<file path="src/rtl/flag_branch_unit_if.sv">
// Retire-side bundle between decoder/ALU and the flag/branch unit.
// The master drives retire controls and ALU flags; the slave returns PC state.
interface flag_branch_unit_if #(
  parameter int unsigned PC_W        = 10,
  parameter int unsigned STACK_DEPTH = 16
) ();

  logic                             en;
  logic                             flag_we;
  logic                             zero_in;
  logic                             carry_in;
  logic [2:0]                       ctl_op;
  logic [1:0]                       cond;
  logic [PC_W-1:0]                  target;
  logic [PC_W-1:0]                  pc;
  logic                             zero_flag;
  logic                             carry_flag;
  logic                             taken;
  logic [$clog2(STACK_DEPTH+1)-1:0] depth;
  logic                             stack_overflow;
  logic                             stack_underflow;

  modport master (
    output en, flag_we, zero_in, carry_in, ctl_op, cond, target,
    input  pc, zero_flag, carry_flag, taken, depth, stack_overflow, stack_underflow
  );

  modport slave (
    input  en, flag_we, zero_in, carry_in, ctl_op, cond, target,
    output pc, zero_flag, carry_flag, taken, depth, stack_overflow, stack_underflow
  );

endinterface

</file>
<file path="src/rtl/flag_branch_unit.sv">
// Flag register, program counter and hardware call stack. Branches test the
// flags latched before the retire edge; all outputs come straight from flops.
module flag_branch_unit #(
  parameter int unsigned PC_W        = 10,
  parameter int unsigned STACK_DEPTH = 16
) (
  input logic               clk,
  input logic               rst_n,
  flag_branch_unit_if.slave bus
);

  localparam int unsigned DepthW = $clog2(STACK_DEPTH + 1);
  localparam int unsigned IdxW   = $clog2(STACK_DEPTH);

  typedef enum logic [2:0] {
    OpSeq = 3'd0,
    OpJmp = 3'd1,
    OpBrh = 3'd2,
    OpCal = 3'd3,
    OpRet = 3'd4
  } op_e;

  logic [PC_W-1:0]   r_pc;
  logic              r_zero;
  logic              r_carry;
  logic              r_taken;
  logic [DepthW-1:0] r_depth;
  logic              r_ovf;
  logic              r_unf;
  logic [PC_W-1:0]   r_stack [STACK_DEPTH];

  logic [PC_W-1:0]   w_next_seq;
  logic              w_cond;
  logic              w_full;
  logic              w_empty;
  logic [IdxW-1:0]   w_push_idx;
  logic [IdxW-1:0]   w_pop_idx;
  logic              w_push;
  logic [PC_W-1:0]   w_pc_d;
  logic              w_taken_d;
  logic [DepthW-1:0] w_depth_d;
  logic              w_ovf_d;
  logic              w_unf_d;

  // Next-state selection for PC, stack pointer and error flags.
  always_comb begin
    w_next_seq = r_pc + PC_W'(1);
    w_full     = (r_depth == DepthW'(STACK_DEPTH));
    w_empty    = (r_depth == '0);
    w_push_idx = r_depth[IdxW-1:0];
    w_pop_idx  = IdxW'(r_depth - DepthW'(1));
    w_pc_d     = w_next_seq;
    w_taken_d  = 1'b0;
    w_depth_d  = r_depth;
    w_ovf_d    = r_ovf;
    w_unf_d    = r_unf;
    w_push     = 1'b0;

    case (bus.cond)
      2'd0:    w_cond = r_zero;
      2'd1:    w_cond = ~r_zero;
      2'd2:    w_cond = r_carry;
      default: w_cond = ~r_carry;
    endcase

    case (op_e'(bus.ctl_op))
      OpJmp: begin
        w_pc_d    = bus.target;
        w_taken_d = 1'b1;
      end
      OpBrh: begin
        if (w_cond) begin
          w_pc_d    = bus.target;
          w_taken_d = 1'b1;
        end
      end
      OpCal: begin
        w_pc_d    = bus.target;
        w_taken_d = 1'b1;
        if (w_full) begin
          w_ovf_d = 1'b1;
        end else begin
          w_push    = 1'b1;
          w_depth_d = r_depth + DepthW'(1);
        end
      end
      OpRet: begin
        if (w_empty) begin
          w_unf_d = 1'b1;
        end else begin
          w_pc_d    = r_stack[w_pop_idx];
          w_taken_d = 1'b1;
          w_depth_d = r_depth - DepthW'(1);
        end
      end
      default: ;  // SEQ and reserved encodings fall through to next_seq
    endcase
  end

  // Architectural state; everything holds while en is low.
  always_ff @(posedge clk or negedge rst_n) begin
    if (!rst_n) begin
      r_pc    <= '0;
      r_zero  <= 1'b0;
      r_carry <= 1'b0;
      r_taken <= 1'b0;
      r_depth <= '0;
      r_ovf   <= 1'b0;
      r_unf   <= 1'b0;
    end else if (bus.en) begin
      r_pc    <= w_pc_d;
      r_taken <= w_taken_d;
      r_depth <= w_depth_d;
      r_ovf   <= w_ovf_d;
      r_unf   <= w_unf_d;
      if (bus.flag_we) begin
        r_zero  <= bus.zero_in;
        r_carry <= bus.carry_in;
      end
    end
  end

  // Return-address storage; contents are don't-care after reset.
  always_ff @(posedge clk) begin
    if (bus.en && w_push) begin
      r_stack[w_push_idx] <= w_next_seq;
    end
  end

  assign bus.pc              = r_pc;
  assign bus.zero_flag       = r_zero;
  assign bus.carry_flag      = r_carry;
  assign bus.taken           = r_taken;
  assign bus.depth           = r_depth;
  assign bus.stack_overflow  = r_ovf;
  assign bus.stack_underflow = r_unf;

endmodule

</file>
<file path="src/flat_wrapper.sv">
// flat-port wrapper written by rule: the top's interface ports become plain ports
module flag_branch_unit_flat 
#(
  parameter int unsigned PC_W        = 10,
  parameter int unsigned STACK_DEPTH = 16
)
  (clk, rst_n, bus_en, bus_flag_we, bus_zero_in, bus_carry_in, bus_ctl_op, bus_cond, bus_target, bus_pc, bus_zero_flag, bus_carry_flag, bus_taken, bus_depth, bus_stack_overflow, bus_stack_underflow);
  flag_branch_unit_if #(.PC_W(PC_W), .STACK_DEPTH(STACK_DEPTH)) bus_i ();
  input logic clk;
  input logic rst_n;
  input wire logic [$bits(bus_i.en)-1:0] bus_en;
  input wire logic [$bits(bus_i.flag_we)-1:0] bus_flag_we;
  input wire logic [$bits(bus_i.zero_in)-1:0] bus_zero_in;
  input wire logic [$bits(bus_i.carry_in)-1:0] bus_carry_in;
  input wire logic [$bits(bus_i.ctl_op)-1:0] bus_ctl_op;
  input wire logic [$bits(bus_i.cond)-1:0] bus_cond;
  input wire logic [$bits(bus_i.target)-1:0] bus_target;
  output wire logic [$bits(bus_i.pc)-1:0] bus_pc;
  output wire logic [$bits(bus_i.zero_flag)-1:0] bus_zero_flag;
  output wire logic [$bits(bus_i.carry_flag)-1:0] bus_carry_flag;
  output wire logic [$bits(bus_i.taken)-1:0] bus_taken;
  output wire logic [$bits(bus_i.depth)-1:0] bus_depth;
  output wire logic [$bits(bus_i.stack_overflow)-1:0] bus_stack_overflow;
  output wire logic [$bits(bus_i.stack_underflow)-1:0] bus_stack_underflow;
  assign bus_i.en = bus_en;
  assign bus_i.flag_we = bus_flag_we;
  assign bus_i.zero_in = bus_zero_in;
  assign bus_i.carry_in = bus_carry_in;
  assign bus_i.ctl_op = bus_ctl_op;
  assign bus_i.cond = bus_cond;
  assign bus_i.target = bus_target;
  assign bus_pc = bus_i.pc;
  assign bus_zero_flag = bus_i.zero_flag;
  assign bus_carry_flag = bus_i.carry_flag;
  assign bus_taken = bus_i.taken;
  assign bus_depth = bus_i.depth;
  assign bus_stack_overflow = bus_i.stack_overflow;
  assign bus_stack_underflow = bus_i.stack_underflow;
  flag_branch_unit #(.PC_W(PC_W), .STACK_DEPTH(STACK_DEPTH)) u_core (.clk(clk), .rst_n(rst_n), .bus(bus_i));
endmodule
</file>
<file path="config.mk">
export PLATFORM = ihp-sg13g2
export DESIGN_NAME = flag_branch_unit_flat
export DESIGN_NICKNAME = d
export VERILOG_FILES = /design/src/rtl/flag_branch_unit_if.sv /design/src/rtl/flag_branch_unit.sv /design/src/flat_wrapper.sv
export SDC_FILE = /design/constraint.sdc
export NUM_CORES = 1
export LEC_CHECK = 0
export ABC_CLOCK_PERIOD_IN_PS = 1500
export BUFFER_PORTS_ARGS = -buffer_cell sg13g2_buf_4
export CORE_MARGIN = 17
export CORE_UTILIZATION = 30
export CTS_BUF_LIST = sg13g2_buf_8 sg13g2_buf_16
export DETAILED_ROUTE_END_ITERATION = 10
export HOLD_SLACK_MARGIN = 0.12
export PLACE_DENSITY = 0.54
export SYNTH_ARGS = -nofsm -noshare
export SYNTH_HDL_FRONTEND = slang
export SYNTH_SLANG_ARGS = --single-unit
export TNS_END_PERCENT = 10
</file>
<file path="constraint.sdc">
create_clock -name clk -period 1.5 [get_ports clk]
set_clock_uncertainty 0.05 [all_clocks]
set_input_delay 0.075 -clock clk [delete_from_list [all_inputs] [get_ports clk]]
set_output_delay 0.075 -clock clk [all_outputs]
set_load 0.05 [all_outputs]
</file>
Word level (Yosys, flattened, before mapping)

Memories as Yosys holds them, arrays and structs flattened.
Cells that the tools add are included.

Register bits after elaboration: 20
Memory bits (writable): 160
Input bits: 21
Output and inout port bits: 20
Word-level logic and storage cells: 45
Memories kept: 1

Memories:

| memory         | depth | width | rd ports | clocked after Yosys merged registers in | write ports | RTL line               | text |
|---|---|---|---|---|---|---|---|
| u_core.r_stack | 16    | 10    | 1        | 0                                       | 1           | flag_branch_unit.sv:30 | `logic [PC_W-1:0] r_stack [STACK_DEPTH];` |

Add/sub/neg operators: 3
Eq/ne operators: 9
Muxes and demuxes: 14
Bitwise logic cells: 2
Reduce and logical (&&, ||, !) cells: 9

Operators with widths:

| operator                                            | count |
|---|---|
| one-hot mux 10 bit (3 select lines)                 | 1 |
| two-way mux 10 bit                                  | 2 |
| adder 10 x 1 -> 10 bit, second input constant       | 1 |
| two-way mux 5 bit                                   | 2 |
| one-hot mux 5 bit (2 select lines)                  | 1 |
| equality test 3 x 2 -> 1 bit, second input constant | 2 |
| two-way mux 1 bit                                   | 6 |
| one-hot mux 1 bit (3 select lines)                  | 2 |
| AND reduction 3 bit                                 | 2 |
| adder 5 x 1 -> 5 bit, second input constant         | 1 |
| equality test 5 bit, second input constant          | 1 |
| zero test 5 bit                                     | 1 |
| subtractor 5 x 1 -> 5 bit, second input constant    | 1 |
| inequality test 2 bit, second input constant        | 2 |
| AND reduction 4 bit                                 | 1 |
| equality test 3 x 1 -> 1 bit, second input constant | 1 |
| equality test 3 bit, second input constant          | 1 |
| equality test 2 x 1 -> 1 bit, second input constant | 1 |
| equality test 2 bit, second input constant          | 1 |
| zero test 2 bit                                     | 1 |
| inverter 1 bit                                      | 2 |
| AND reduction 2 bit                                 | 1 |
| nonzero test 2 bit                                  | 1 |
| OR reduction 2 bit                                  | 1 |
| logical AND 1 bit                                   | 1 |

Depth between registers and ports, before layout

Gate-level depths: netlist (run 1).

Depth after elaboration: 6
Gate-level depth with buffers: 11
Gate-level depth less buffers: 6

Worst setup path after synthesis (run 1)

No wires, ideal clock.

Kind: register -> register
Start point: reg u_core.r_depth[0] (netlist: u_core.bus.depth[0])
End point: reg u_core.r_pc[3] (netlist: u_core.bus.pc[3])
Library setup time: 0.128 ns
Data arrival time: 1.312 ns
Data required time: 1.322 ns
Path slack: 0.010 ns
Cell stages (with the launch flop): 11
Path buffers: 5
Clock period less this slack: 1.490 ns
Path through: dfrbpq_1 > buf_8 > or4_1 > buf_4 > or2_1 > buf_4 > and2_1 > buf_4 > buf_8 > a221oi_1 > a21oi_1

Longest elaborated chain between the ends: 4
Elaborated cells on any way between the ends: 5
Classes of those cells: add/sub (1); mux (2); reduce/logical (1); memory (1)

RTL lines:

| what                                    | RTL line                | text |
|---|---|---|
| start: declaration                      | flag_branch_unit.sv:27  | `logic [DepthW-1:0] r_depth;` |
| start signal: assignment                | flag_branch_unit.sv:113 | `r_depth <= w_depth_d;` |
| subtractor 5 x 1 -> 5 bit               | flag_branch_unit.sv:51  | `w_pop_idx = IdxW'(r_depth - DepthW'(1));` |
| memory (16 x 10 bit)                    | --                      |  |
| two-way mux 10 bit (*)                  | flag_branch_unit.sv:88  | `if (w_empty) begin` |
| one-hot mux 10 bit (3 select lines) (*) | flag_branch_unit.sv:66  | `case (op_e'(bus.ctl_op))` |
| end signal: assignment                  | flag_branch_unit.sv:111 | `r_pc <= w_pc_d;` |
| end: declaration                        | flag_branch_unit.sv:23  | `logic [PC_W-1:0] r_pc;` |

Mark *: on every way between the ends. The rest lies on a longest branch, timed or not.
A chain may end at the register's enable or synchronous reset.

Final worst setup path (run 1)

Start point: reg u_core.r_depth[1] (netlist: u_core.bus.depth[1])
End point: reg u_core.r_pc[4] (netlist: u_core.bus.pc[4])

The elaborated chain is that of the path after synthesis.

==> metrics.md, run 1 <==
| Metric | Value |
|---|---|
| Power per cell area | 967 nW/µm² |
| CP cell instances | buf_4 > mux2_1 > a221oi_1 > a21o_1 > o21ai_1 > a221oi_1 > a21oi_1 |
| Post-DP HPWL | 26800 µm |
| Post-synth top area share | between 50 and 60% |
| First-pass DRT Iterations | 5 |
| Sw Share | 27.1% |
| Hold Path Class | input pin to flop |
| Num ports | 41 |
| Crit-path max cell delay | roughly 0.25 ns |
| Gr ovfl total | 0 |
| Layout overhead on the synthesized area | 27.5% |
| Clk network pwr share | 23.6% |
| Diodes inserted | 0 |
| Final period util | 100% |
| Worst skew pair latency | 0.38 ns |
| Final core occ | 38.9% |
| Worst Path Buf+Inv | 1 |
| WHS Path Cells | 3 |
| First-pass GRT wire length | 54700 µm |
| R2R Setup Slk | -0.004 ns |
| Vias per cell | slightly below 6 |
| Crit-path most repeated cell | a221oi_1 |
| Setup slack after layout | -0.00446 ns |
| Max Slew Vio Count | 0 |
| VDD IR max | roughly 11 mV |
| Die Footprint | 71800 µm² |
| Wire length per cell | 27.6 µm |
| Iter 0 DRT Violations | 374 |
| Most used DFF post-synth | dfrbpq_1 |
| Syn. warnings | 1 |
| Clock sinks | between 150 and 200 |
| CP delay by family, top | compound AO/OA/AOI/OAI gates |
| DRC violations left | 0 |
| Core ar. | 53800 µm² |
| Share of cells above drive strength 1 | 14.6% |
| P_sw | 5480 µW |
| Clock Tree Buf Depth | 3 |
| Max_cap viols | 0 |
| Pins over their fanout limit | 1 |
| Synth top area cells | dfrbpq_1, a21oi_1, nor2_1, mux2_1, a221oi_1 |
| Yosys top cell by area | dfrbpq_1 |
| Initial antenna violation count | 0 |
| Crit-path max FO | 8 |
| P_int | approximately 15000 µW |
| Reg power frac | 48.2% |
| Final Hold Fails | 0 |
| Leakage | 2.19 µW |
| Mapped cell area | 16400 µm² |
| Die W | 268 µm |
| Final ANT Viol Nets | 0 |
| GRT Resource Usage Total | 6.57% |
| Starting Density | a little under a third |
| RSZ-0062 raised after global routing | true |
| H-tree Lvls | 5 |
| Setup crit start kind | flop |
| Post-Syn Instances | 918 |
| Crit path kind | flop to flop |
| Max Freq | 665 MHz |
| Pin count of the biggest net entering global routing | 17 |
| Hold endpoint | u_core.bus.taken |
| Tightest Pin Transition | roughly 0.37 ns |
| Flops & latches, synth | 180 |
| Avg Cell Area, Syn | 17.9 µm² |
| Slowest CP cell | dfrbpq_2 |
| Tmin final | between 1.5 and 2 ns |
| Reg-to-reg endpoint | u_core.bus.pc[4] |
| Hold Crit Start | bus_en |
| CTS tree | built |
| Failing checks | fanout limit, setup timing |
| Clk pin slew, worst setup/hold paths | 0.03 ns |
| Tapcells | 0 |
| Combinational Power Share | 28.1% |
| Relative max-transition margin | 85.1% |
| Yosys cell types | 35 |
| CP arrival | 1.70 ns |
| Cell Rows | 61 |
| Number of buffers added on ports | 40 |
| CP required | 1.70 ns |
| Seq/Total Area, Yosys | a little over half |
| Via count | between 7000 and 8000 |
| Die height | roughly 270 µm |
| Vias in the first global route | between 7000 and 8000 |
| Nets | approximately 1300 |
| CTS Root Cell | buf_8 |
| RD Place Congestion | 0.489 |
| Clock buffer count from CTS | 49 |
| FF-to-FF path depth | 7 |
| Outcome | complete, but fails checks |
| RR Startpoint | u_core.bus.depth[1] |
| Final setup viols | 1 |
| Setup TNS | -0.00446 ns |
| Final wirelength | 35300 µm |
| Crit end category | flop |
flip-flops by register name (all words and copies together), names as in the netlist:
signal / count
u_core.r_stack: 160
u_core.bus.pc: 10
u_core.bus.depth: 5
u_core.bus.carry_flag: 1
u_core.bus.stack_overflow: 1
u_core.bus.stack_underflow: 1
u_core.bus.taken: 1
u_core.bus.zero_flag: 1
timing repair:
item | 4_1_cts | 5_1_grt
gates resized for setup | 3 | 10
setup endpoints to repair | 16 | 59
pin swaps | 1 | 2
hold endpoints to repair | 31 | 0
setup buffers | 0 | 2
hold buffers | 21 | 0
layout make-up:
class | instances | area, µm²
multi-input cells | 618 | 6350
flip-flops and latches | 180 | 8820
repair buffers | 236 | 2900
fillers | 3342 | 32800
tie cells | 160 | 1160
clock inverters | 12 | 65.3
inverters | 24 | 131
clock buffers | 49 | 1500
how the worst max path moves through the flow:
stage,depth (start not counted),startpoint,end,slack [ns]
global route,7,u_core.bus.depth[2],u_core.r_stack[12][8],-0.06
global placement,8,u_core.bus.depth[0],u_core.r_stack[15][9],-0.04
finish,7,u_core.bus.depth[1],u_core.bus.pc[4],-0.004
floorplan,10,u_core.bus.depth[0],u_core.bus.pc[3],0.01
CTS,8,u_core.bus.depth[0],u_core.r_stack[7][6],-0.01
detailed placement,7,u_core.bus.depth[1],u_core.bus.pc[4],-0.07
synth_stat cells (3+ instances only):
cell type  number
xnor2_1        11
buf_2          37
nand3_1        12
or2_1           4
a21o_1         22
buf_8          17
nand4_1         3
buf_4          15
a21oi_1       163
and2_1          7
a22oi_1        29
a221oi_1       31
mux2_1         54
nand2_2         3
inv_1          24
nand2_1        25
nand3b_1        3
nor2_1        160
dfrbpq_1      180
nand2b_1       14
xor2_1          4
mux4_1          3
nor2b_1         6
o21ai_1        35
nor3_2          6
nor3_1         14
buf_1          26
cell families (layout without fill, tap and decap cells):
group                  after synthesis  in the layout  share of synthesized area (%)
AO/OA/AOI/OAI                      281            281                           17.4
XOR/XNOR                            15             15                           1.33
buffers and inverters              119            321                           7.75
flip-flops                         180            180                           53.7
multiplexers                        57             57                           6.66
other                                1            160                         0.0442
AND/OR/NAND/NOR                    265            265                           13.2
cell usage in the layout, fill, tap and decap left out, drive strengths merged:
master       Yosys  final
buf             95    264
dfrbpq         180    180
a21oi          164    164
nor2           161    161
tiehi            1    160
mux2            54     54
inv             24     36
o21ai           35     35
a221oi          31     31
a22oi           29     29
nand2           28     28
a21o            22     22
dlygate4sd3      0     21
nor3            20     20
nand2b          14     14
nand3           12     12
xnor2           11     11
and2             7      7
nor2b            6      6
xor2             4      4
or2              4      4
nand4            3      3
nand3b           3      3
mux4             3      3
and4             2      2
nor4             2      2
and3             1      1
or4              1      1
or3              1      1
worst reg2reg max path: cells and delay by family, from the launching register on:
family	cells	stage delay, ns
AOI/OAI and AO/OA	5	0.74
buffers and inverters	1	0.16
muxes	1	0.18
DFF	1	0.25
per-layer routing:
layer | part of all wire (%) | vias to the layer above | routed length [µm] | GRT usage [%]
Metal1 | - | 3891 | - | -
Metal2 | 50 | 3434 | 17800 | 15.3
Metal3 | 48 | 96 | 16900 | 11.3
Metal4 | 1.8 | 0 | 639 | 0.108
Metal5 | 0 | - | 0 | 0
per-stage QoR:
step	area, µm²	hold slack, ns	power (µW)	worst slack [ns]	std cells
floorplan	17600	0.122	13400	0.00997	1077
global placement	19000	0.202	15400	-0.0439	1195
detailed placement	19000	0.207	15400	-0.0679	1195
CTS	20900	0.180	20300	-0.0108	1277
global route	20900	0.166	21300	-0.0616	1279
finish	20900	0.195	20200	-0.00446	1279
power by group through the flow:
stage	Sequential, µW	Clock, µW	Combinational, µW
after global placement	9830	0	5530
after floorplan	9810	0	3570
after global routing	9910	5070	6290
after CTS	9780	4840	5680
final	9770	4780	5700
after detailed placement	9830	0	5600
No activity file was read; power rests on OpenSTA's default activity.
==> run 2, diff against run 1 <==
==> constraint.sdc (replaced) <==
create_clock -name clk -period 1.5 [get_ports clk]
set_clock_uncertainty 0.05 [all_clocks]
set_input_delay 0.3 -clock clk [delete_from_list [all_inputs] [get_ports clk]]
set_output_delay 0.3 -clock clk [all_outputs]
set_load 0.05 [all_outputs]
==> metrics.md, run 2 (synthesized netlist as in run 1, its figures left out) <==
| Metric | Value |
|---|---|
| Dpl cell area | 19200 µm² |
| Vias per cell | approximately 5.8 |
| Hold WS | 0.168 ns |
| VDD IR max | approximately 24 mV |
| Starting Density | 30.5% |
| Post-DP HPWL | 26500 µm |
| Die Footprint | 71800 µm² |
| CP required | 1.70 ns |
| Clock sinks | 180 |
| Wire length per cell | 26.8 µm |
| Final core occ | 39.1% |
| Overall power | 20400 µW |
| CTS Root Cell | buf_8 |
| Iter 0 DRT Violations | 404 |
| Outcome | complete, but fails checks |
| Fin area | 21100 µm² |
| Metal3 WL post-DR | about 17000 µm |
| Final Non-Filler Cells | 1277 |
| Power per cell area | 969 nW/µm² |
| Cell Rows | 61 |
| Tapcells | 0 |
| Tmin final | 1.45 ns |
| Placed cells | 1202 |
| RSZ-0062 raised after global routing | true |
| Wire length on Metal2 | 17000 µm |
| Final Hold Fails | 0 |
| Max Freq | just under 700 MHz |
| Pin count of the biggest net entering global routing | 17 |
| Gr ovfl total | 0 |
| Most common cell after layout, fill and taps aside | dfrbpq_1 |
| Num ports | 41 |
| Max Slew Vio Count | 0 |
| Nets | 1288 |
| Diodes inserted | 0 |
| Worst skew pair latency | 0.37 ns |
| Number of buffers added on ports | 40 |
| Failing checks | fanout limit |
| Layout overhead on the synthesized area | 28.2% |
| Tightest Pin Transition | 0.318 ns |
| Clock Tree Buf Depth | 3 |
| Final period util | 96.8% |
| Leakage | 2.19 µW |
| Final ANT Viol Nets | 0 |
| Die height | between 200 and 300 µm |
| Setup crit start kind | flop |
| Clock buffer count from CTS | 49 |
| Via count | 7405 |
| Max_cap viols | 0 |
| Clk pin slew, worst setup/hold paths | 0.03 ns |
| Core ar. | 53800 µm² |
| Crit path kind | flop to flop |
| Largest register FFs | between 150 and 200 |
| Largest Register | u_core.r_stack |
| Relative max-transition margin | 87.3% |
| Crit end category | flop |
| Pins over their fanout limit | 1 |
| Final wirelength | 34300 µm |
| First-pass GRT wire length | ~53000 µm |
| GRT Resource Usage Total | under 10% |
| Most frequent cells in the layout | dfrbpq_1, a21oi_1, tiehi |
| CTS tree | built |
| Initial antenna violation count | 0 |
| RD Place Congestion | 0.480 |
| Die W | 268 µm |
| Share of cells above drive strength 1 | 16.8% |
| Final setup viols | 0 |
| Hold Path Class | input pin to flop |
| H-tree Lvls | 5 |
| CP arrival | 1.65 ns |
| Vias in the first global route | roughly 7800 |
| First-pass DRT Iterations | 4 |
| DRC violations left | 0 |
| Metal4 WL | 467 µm |
| Crit-path max FO | 8 |
==> run 2: cell types whose count changed in the layout (fill, tap and decap cells not counted), moves of 2 or more <==
cell           delta
nand2_2           +3
dfrbpq_2          +2
buf_2             +8
buf_8             +8
buf_1             -9
dfrbpq_1          -2
dlygate4sd3_1    -11
nand2_1           -3
==> run 2: path summary, 6_finish.rpt <==
| kind | startpoint | slack [ns] | cells after the start | end |
|---|---|---|---|---|
| min reg2reg | u_core.bus.stack_overflow | 0.23 | 1 | u_core.bus.stack_overflow |
| min in group asynchronous | rst_n | 0.47 | 2 | u_core.bus.zero_flag |
| max | u_core.bus.depth[1] | 0.05 | 9 | u_core.bus.pc[3] |
| max in group asynchronous | rst_n | 0.60 | 3 | u_core.bus.pc[6] |
| max reg2reg | u_core.bus.depth[1] | 0.05 | 9 | u_core.bus.pc[3] |
| min | bus_target[6] | 0.17 | 3 | u_core.bus.pc[6] |
==> run 2: repair_timing <==
item                       4_1_cts  5_1_grt
hold endpoints to repair        12        2
hold buffers                     8        2
setup endpoints to repair       42       95
cloned                           0        0
resized for setup               11       11
setup buffers                    0        4
pin swaps                        3        5
==> run 2: power breakdown <==
group / switching (µW) / internal, µW
combinational: 3190 / 2670
clock: 1560 / 3190
sequential: 721 / 9060
total: 5470 / 14900
==> run 2: layer usage <==
metal	GRT usage [%]	up-vias	part of all wire, %
Metal3	11.3	91	49
Metal5	0	-	0
Metal2	14.4	3425	50
Metal4	0	0	1.4
Metal1	-	3889	-
==> run 2: metrics by stage <==
stage          setup WS (ns)  setup TNS, ns
2_1_floorplan        0.00997              0
5_1_grt              -0.0288         -0.116
3_3_place_gp          -0.211          -2.82
4_1_cts              0.00139              0
6_report              0.0474              0
3_5_place_dp          -0.239          -5.51
==> run 2: worst max-delay path, cell delays in order, from the launching register on <==
cell and delay, ns:
dfrbpq_2 0.23, buf_8 0.10, buf_8 0.08, buf_8 0.07, mux2_1 0.15, a221oi_1 0.13, a21o_1 0.15, a22oi_1 0.11
a221oi_1 0.16, a21oi_1 0.09
==> run 2: final cells by class <==
type / instances / area [µm²]
tie cells: 160 / 1160
clock inverters: 12 / 65.3
flip-flops and latches: 180 / 8820
inverters: 24 / 131
multi-input cells: 618 / 6390
fillers: 3323 / 32700
clock buffers: 49 / 1500
repair buffers: 234 / 2980
==> run 3, diff against run 2 <==
--- a/config.mk
+++ b/config.mk
@@ -7,12 +7,12 @@
 export LEC_CHECK = 0
 export ABC_CLOCK_PERIOD_IN_PS = 1500
 export BUFFER_PORTS_ARGS = -buffer_cell sg13g2_buf_4
+export CORE_ASPECT_RATIO = 2
 export CORE_MARGIN = 17
-export CORE_UTILIZATION = 30
+export CORE_UTILIZATION = 40
 export CTS_BUF_LIST = sg13g2_buf_8 sg13g2_buf_16
 export DETAILED_ROUTE_END_ITERATION = 10
 export HOLD_SLACK_MARGIN = 0.12
-export PLACE_DENSITY = 0.54
 export SYNTH_ARGS = -nofsm -noshare
 export SYNTH_HDL_FRONTEND = slang
 export SYNTH_SLANG_ARGS = --single-unit
==> metrics.md, run 3 (synthesized netlist as in run 1, its figures left out) <==
| Metric | Value |
|---|---|
| Via count | 7667 |
| R2R Setup Slk | 0.05 ns |
| Die height | 321 µm |
| Sw Share | 26.2% |
| P_sw | 5790 µW |
| Final wirelength | 35200 µm |
| Max Slew Vio Count | 0 |
| Most common cell after layout, fill and taps aside | dfrbpq_1 |
| Worst skew pair latency | 0.29 ns |
| Gr ovfl total | 0 |
| Clock Tree Buf Depth | 3 |
| Largest register FFs | 160 |
| Crit-path most repeated cell | buf_8 |
| Initial antenna violation count | 0 |
| Crit-path max cell delay | 0.25 ns |
| CP cell instances | buf_8 > buf_1 > nand2_1 > nor3_1 > buf_8 > buf_8 > nor2_1 > a21oi_1 |
| CTS Root Cell | buf_16 |
| First-pass GRT wire length | 53500 µm |
| Setup TNS | 0 ns |
| GRT Resource Usage Total | 8.47% |
| Reg power frac | between 40% and 50% |
| VDD IR max | 14.8 mV |
| Clock sinks | 180 |
| RR Startpoint | u_core.bus.depth[2] |
| Num ports | 41 |
| Relative max-transition margin | 85.2% |
| Share of cells above drive strength 1 | 15.6% |
| Most frequent cells in the layout | dfrbpq_1, a21oi_1, tiehi |
| Outcome | complete, but fails checks |
| Layout overhead on the synthesized area | 30.6% |
| CP endpoint | u_core.r_stack[14][4] |
| RD Place Congestion | 0.441 |
| CTS tree | built |
| Max Freq | 688 MHz |
| Diodes inserted | 0 |
| P_int | between 15000 and 20000 µW |
| Iter 0 DRT Violations | 444 |
| Max_cap viols | 0 |
| Largest Register | u_core.r_stack |
| Cell Rows | 75 |
| Final ANT Viol Nets | 0 |
| Starting Density | 40.7% |
| Post-DP HPWL | 26900 µm |
| Final setup viols | 0 |
| Pins over their fanout limit | 1 |
| Tmin final | 1.45 ns |
| Tightest Pin Transition | 0.372 ns |
| Setup crit start kind | flop |
| Combinational Power Share | 26.1% |
| Worst Path Buf+Inv | 4 |
| Final Hold Fails | 0 |
| CP delay by family, top | buffers and inverters |
| Failing checks | fanout limit |
| Vias per cell | 6.12 |
| Slowest CP cell | dfrbpq_1 |
| DRC violations left | 0 |
| Final period util | 96.9% |
| Number of buffers added on ports | 40 |
| Crit. Startpoint | u_core.bus.depth[2] |
| Clk network pwr share | 29.8% |
| Core ar. | 40400 µm² |
| FF-to-FF path depth | 8 |
| Clock buffer count from CTS | 49 |
| CP arrival | 1.56 ns |
| Crit-path max FO | 8 |
| Tapcells | 0 |
| First-pass DRT Iterations | 5 |
| Reg-to-reg endpoint | u_core.r_stack[14][4] |
| Vias in the first global route | about 7400 |
| Leakage | 1.34 µW |
| Crit end category | flop |
| H-tree Lvls | 5 |
| CP required | roughly 1.6 ns |
| Pin count of the biggest net entering global routing | 17 |
| Die Footprint | 56800 µm² |
| Clk pin slew, worst setup/hold paths | 0.02 ns |
| Setup slack at placement | -0.136 ns |
| Wire length per cell | 28.1 µm |
| Die W | around 180 µm |
| Power per cell area | 1030 nW/µm² |
| Hold Path Class | input pin to flop |
| RSZ-0062 raised after global routing | true |
| Nets | ~1300 |
| Critical path depth in cells | 8 |
| Crit path kind | flop to flop |
| Setup slack after layout | 0.0467 ns |
## run 3: worst min path at each step
stage	startpoint	to	slack, ns	cells past startpoint
after global routing	bus_carry_in	u_core.bus.carry_flag	0.13	2
after detailed placement	u_core.r_stack[8][7]	u_core.r_stack[8][7]	0.23	2
final	bus_carry_in	u_core.bus.carry_flag	0.16	2
after floorplan	u_core.r_stack[8][0]	u_core.r_stack[8][0]	0.21	2
after CTS	bus_carry_in	u_core.bus.carry_flag	0.13	2
after global placement	u_core.r_stack[8][6]	u_core.r_stack[8][6]	0.22	2
## run 3: worst register-to-register path: cells and delay by family, from the launching register on
| family | cells | stage delay (ns) |
|---|---|---|
| AOI/OAI and AO/OA | 1 | 0.07 |
| buffers and inverters | 4 | 0.50 |
| DFF | 1 | 0.25 |
| and+or+nand+nor | 3 | 0.44 |
## run 3: power by group through the flow
stage	combinational [µW]	sequential, µW	clock [µW]
CTS	5700	9760	6630
global placement	5560	9750	0
finish	5780	9760	6610
global route	6350	9900	6860
detailed placement	5630	9790	0
floorplan	3570	9810	0
## run 3: routing by layer
| metal | routed length [µm] | GRT usage (%) |
|---|---|---|
| Metal4 | 2110 | 0.116 |
| Metal5 | 22 | 0 |
| Metal3 | 12400 | 10.6 |
| Metal2 | 20600 | 24.7 |
## run 3: what timing repair did
| item | 4_1_cts | 5_1_grt |
|---|---|---|
| hold endpoints to repair | 0 | 1 |
| setup buffers | 0 | 2 |
| pin swaps | 0 | 5 |
| resized for setup | 5 | 11 |
| setup endpoints to repair | 14 | 79 |
| hold buffers | 0 | 1 |
## run 3: area by class of cell
cell class              count  area (µm²)
inverters                  24         131
tie cells                 160        1160
multi-input cells         618        6360
repair buffers            210        2700
clock buffers              49        2220
flip-flops and latches    180        8820
fillers                  2231       19000
clock inverters            12        65.3
## run 3: metrics by stage
stage	instances	instance area [µm²]	utilization [%]	total power [µW]	hold WS (ns)
floorplan	1077	17600	-	13400	0.212
global placement	1189	19100	47.1	15300	0.222
detailed placement	1189	19100	47.1	15400	0.227
CTS	1250	21400	52.9	22100	0.129
global route	1253	21500	53.1	23100	0.127
finish	1253	21500	53.1	22200	0.159
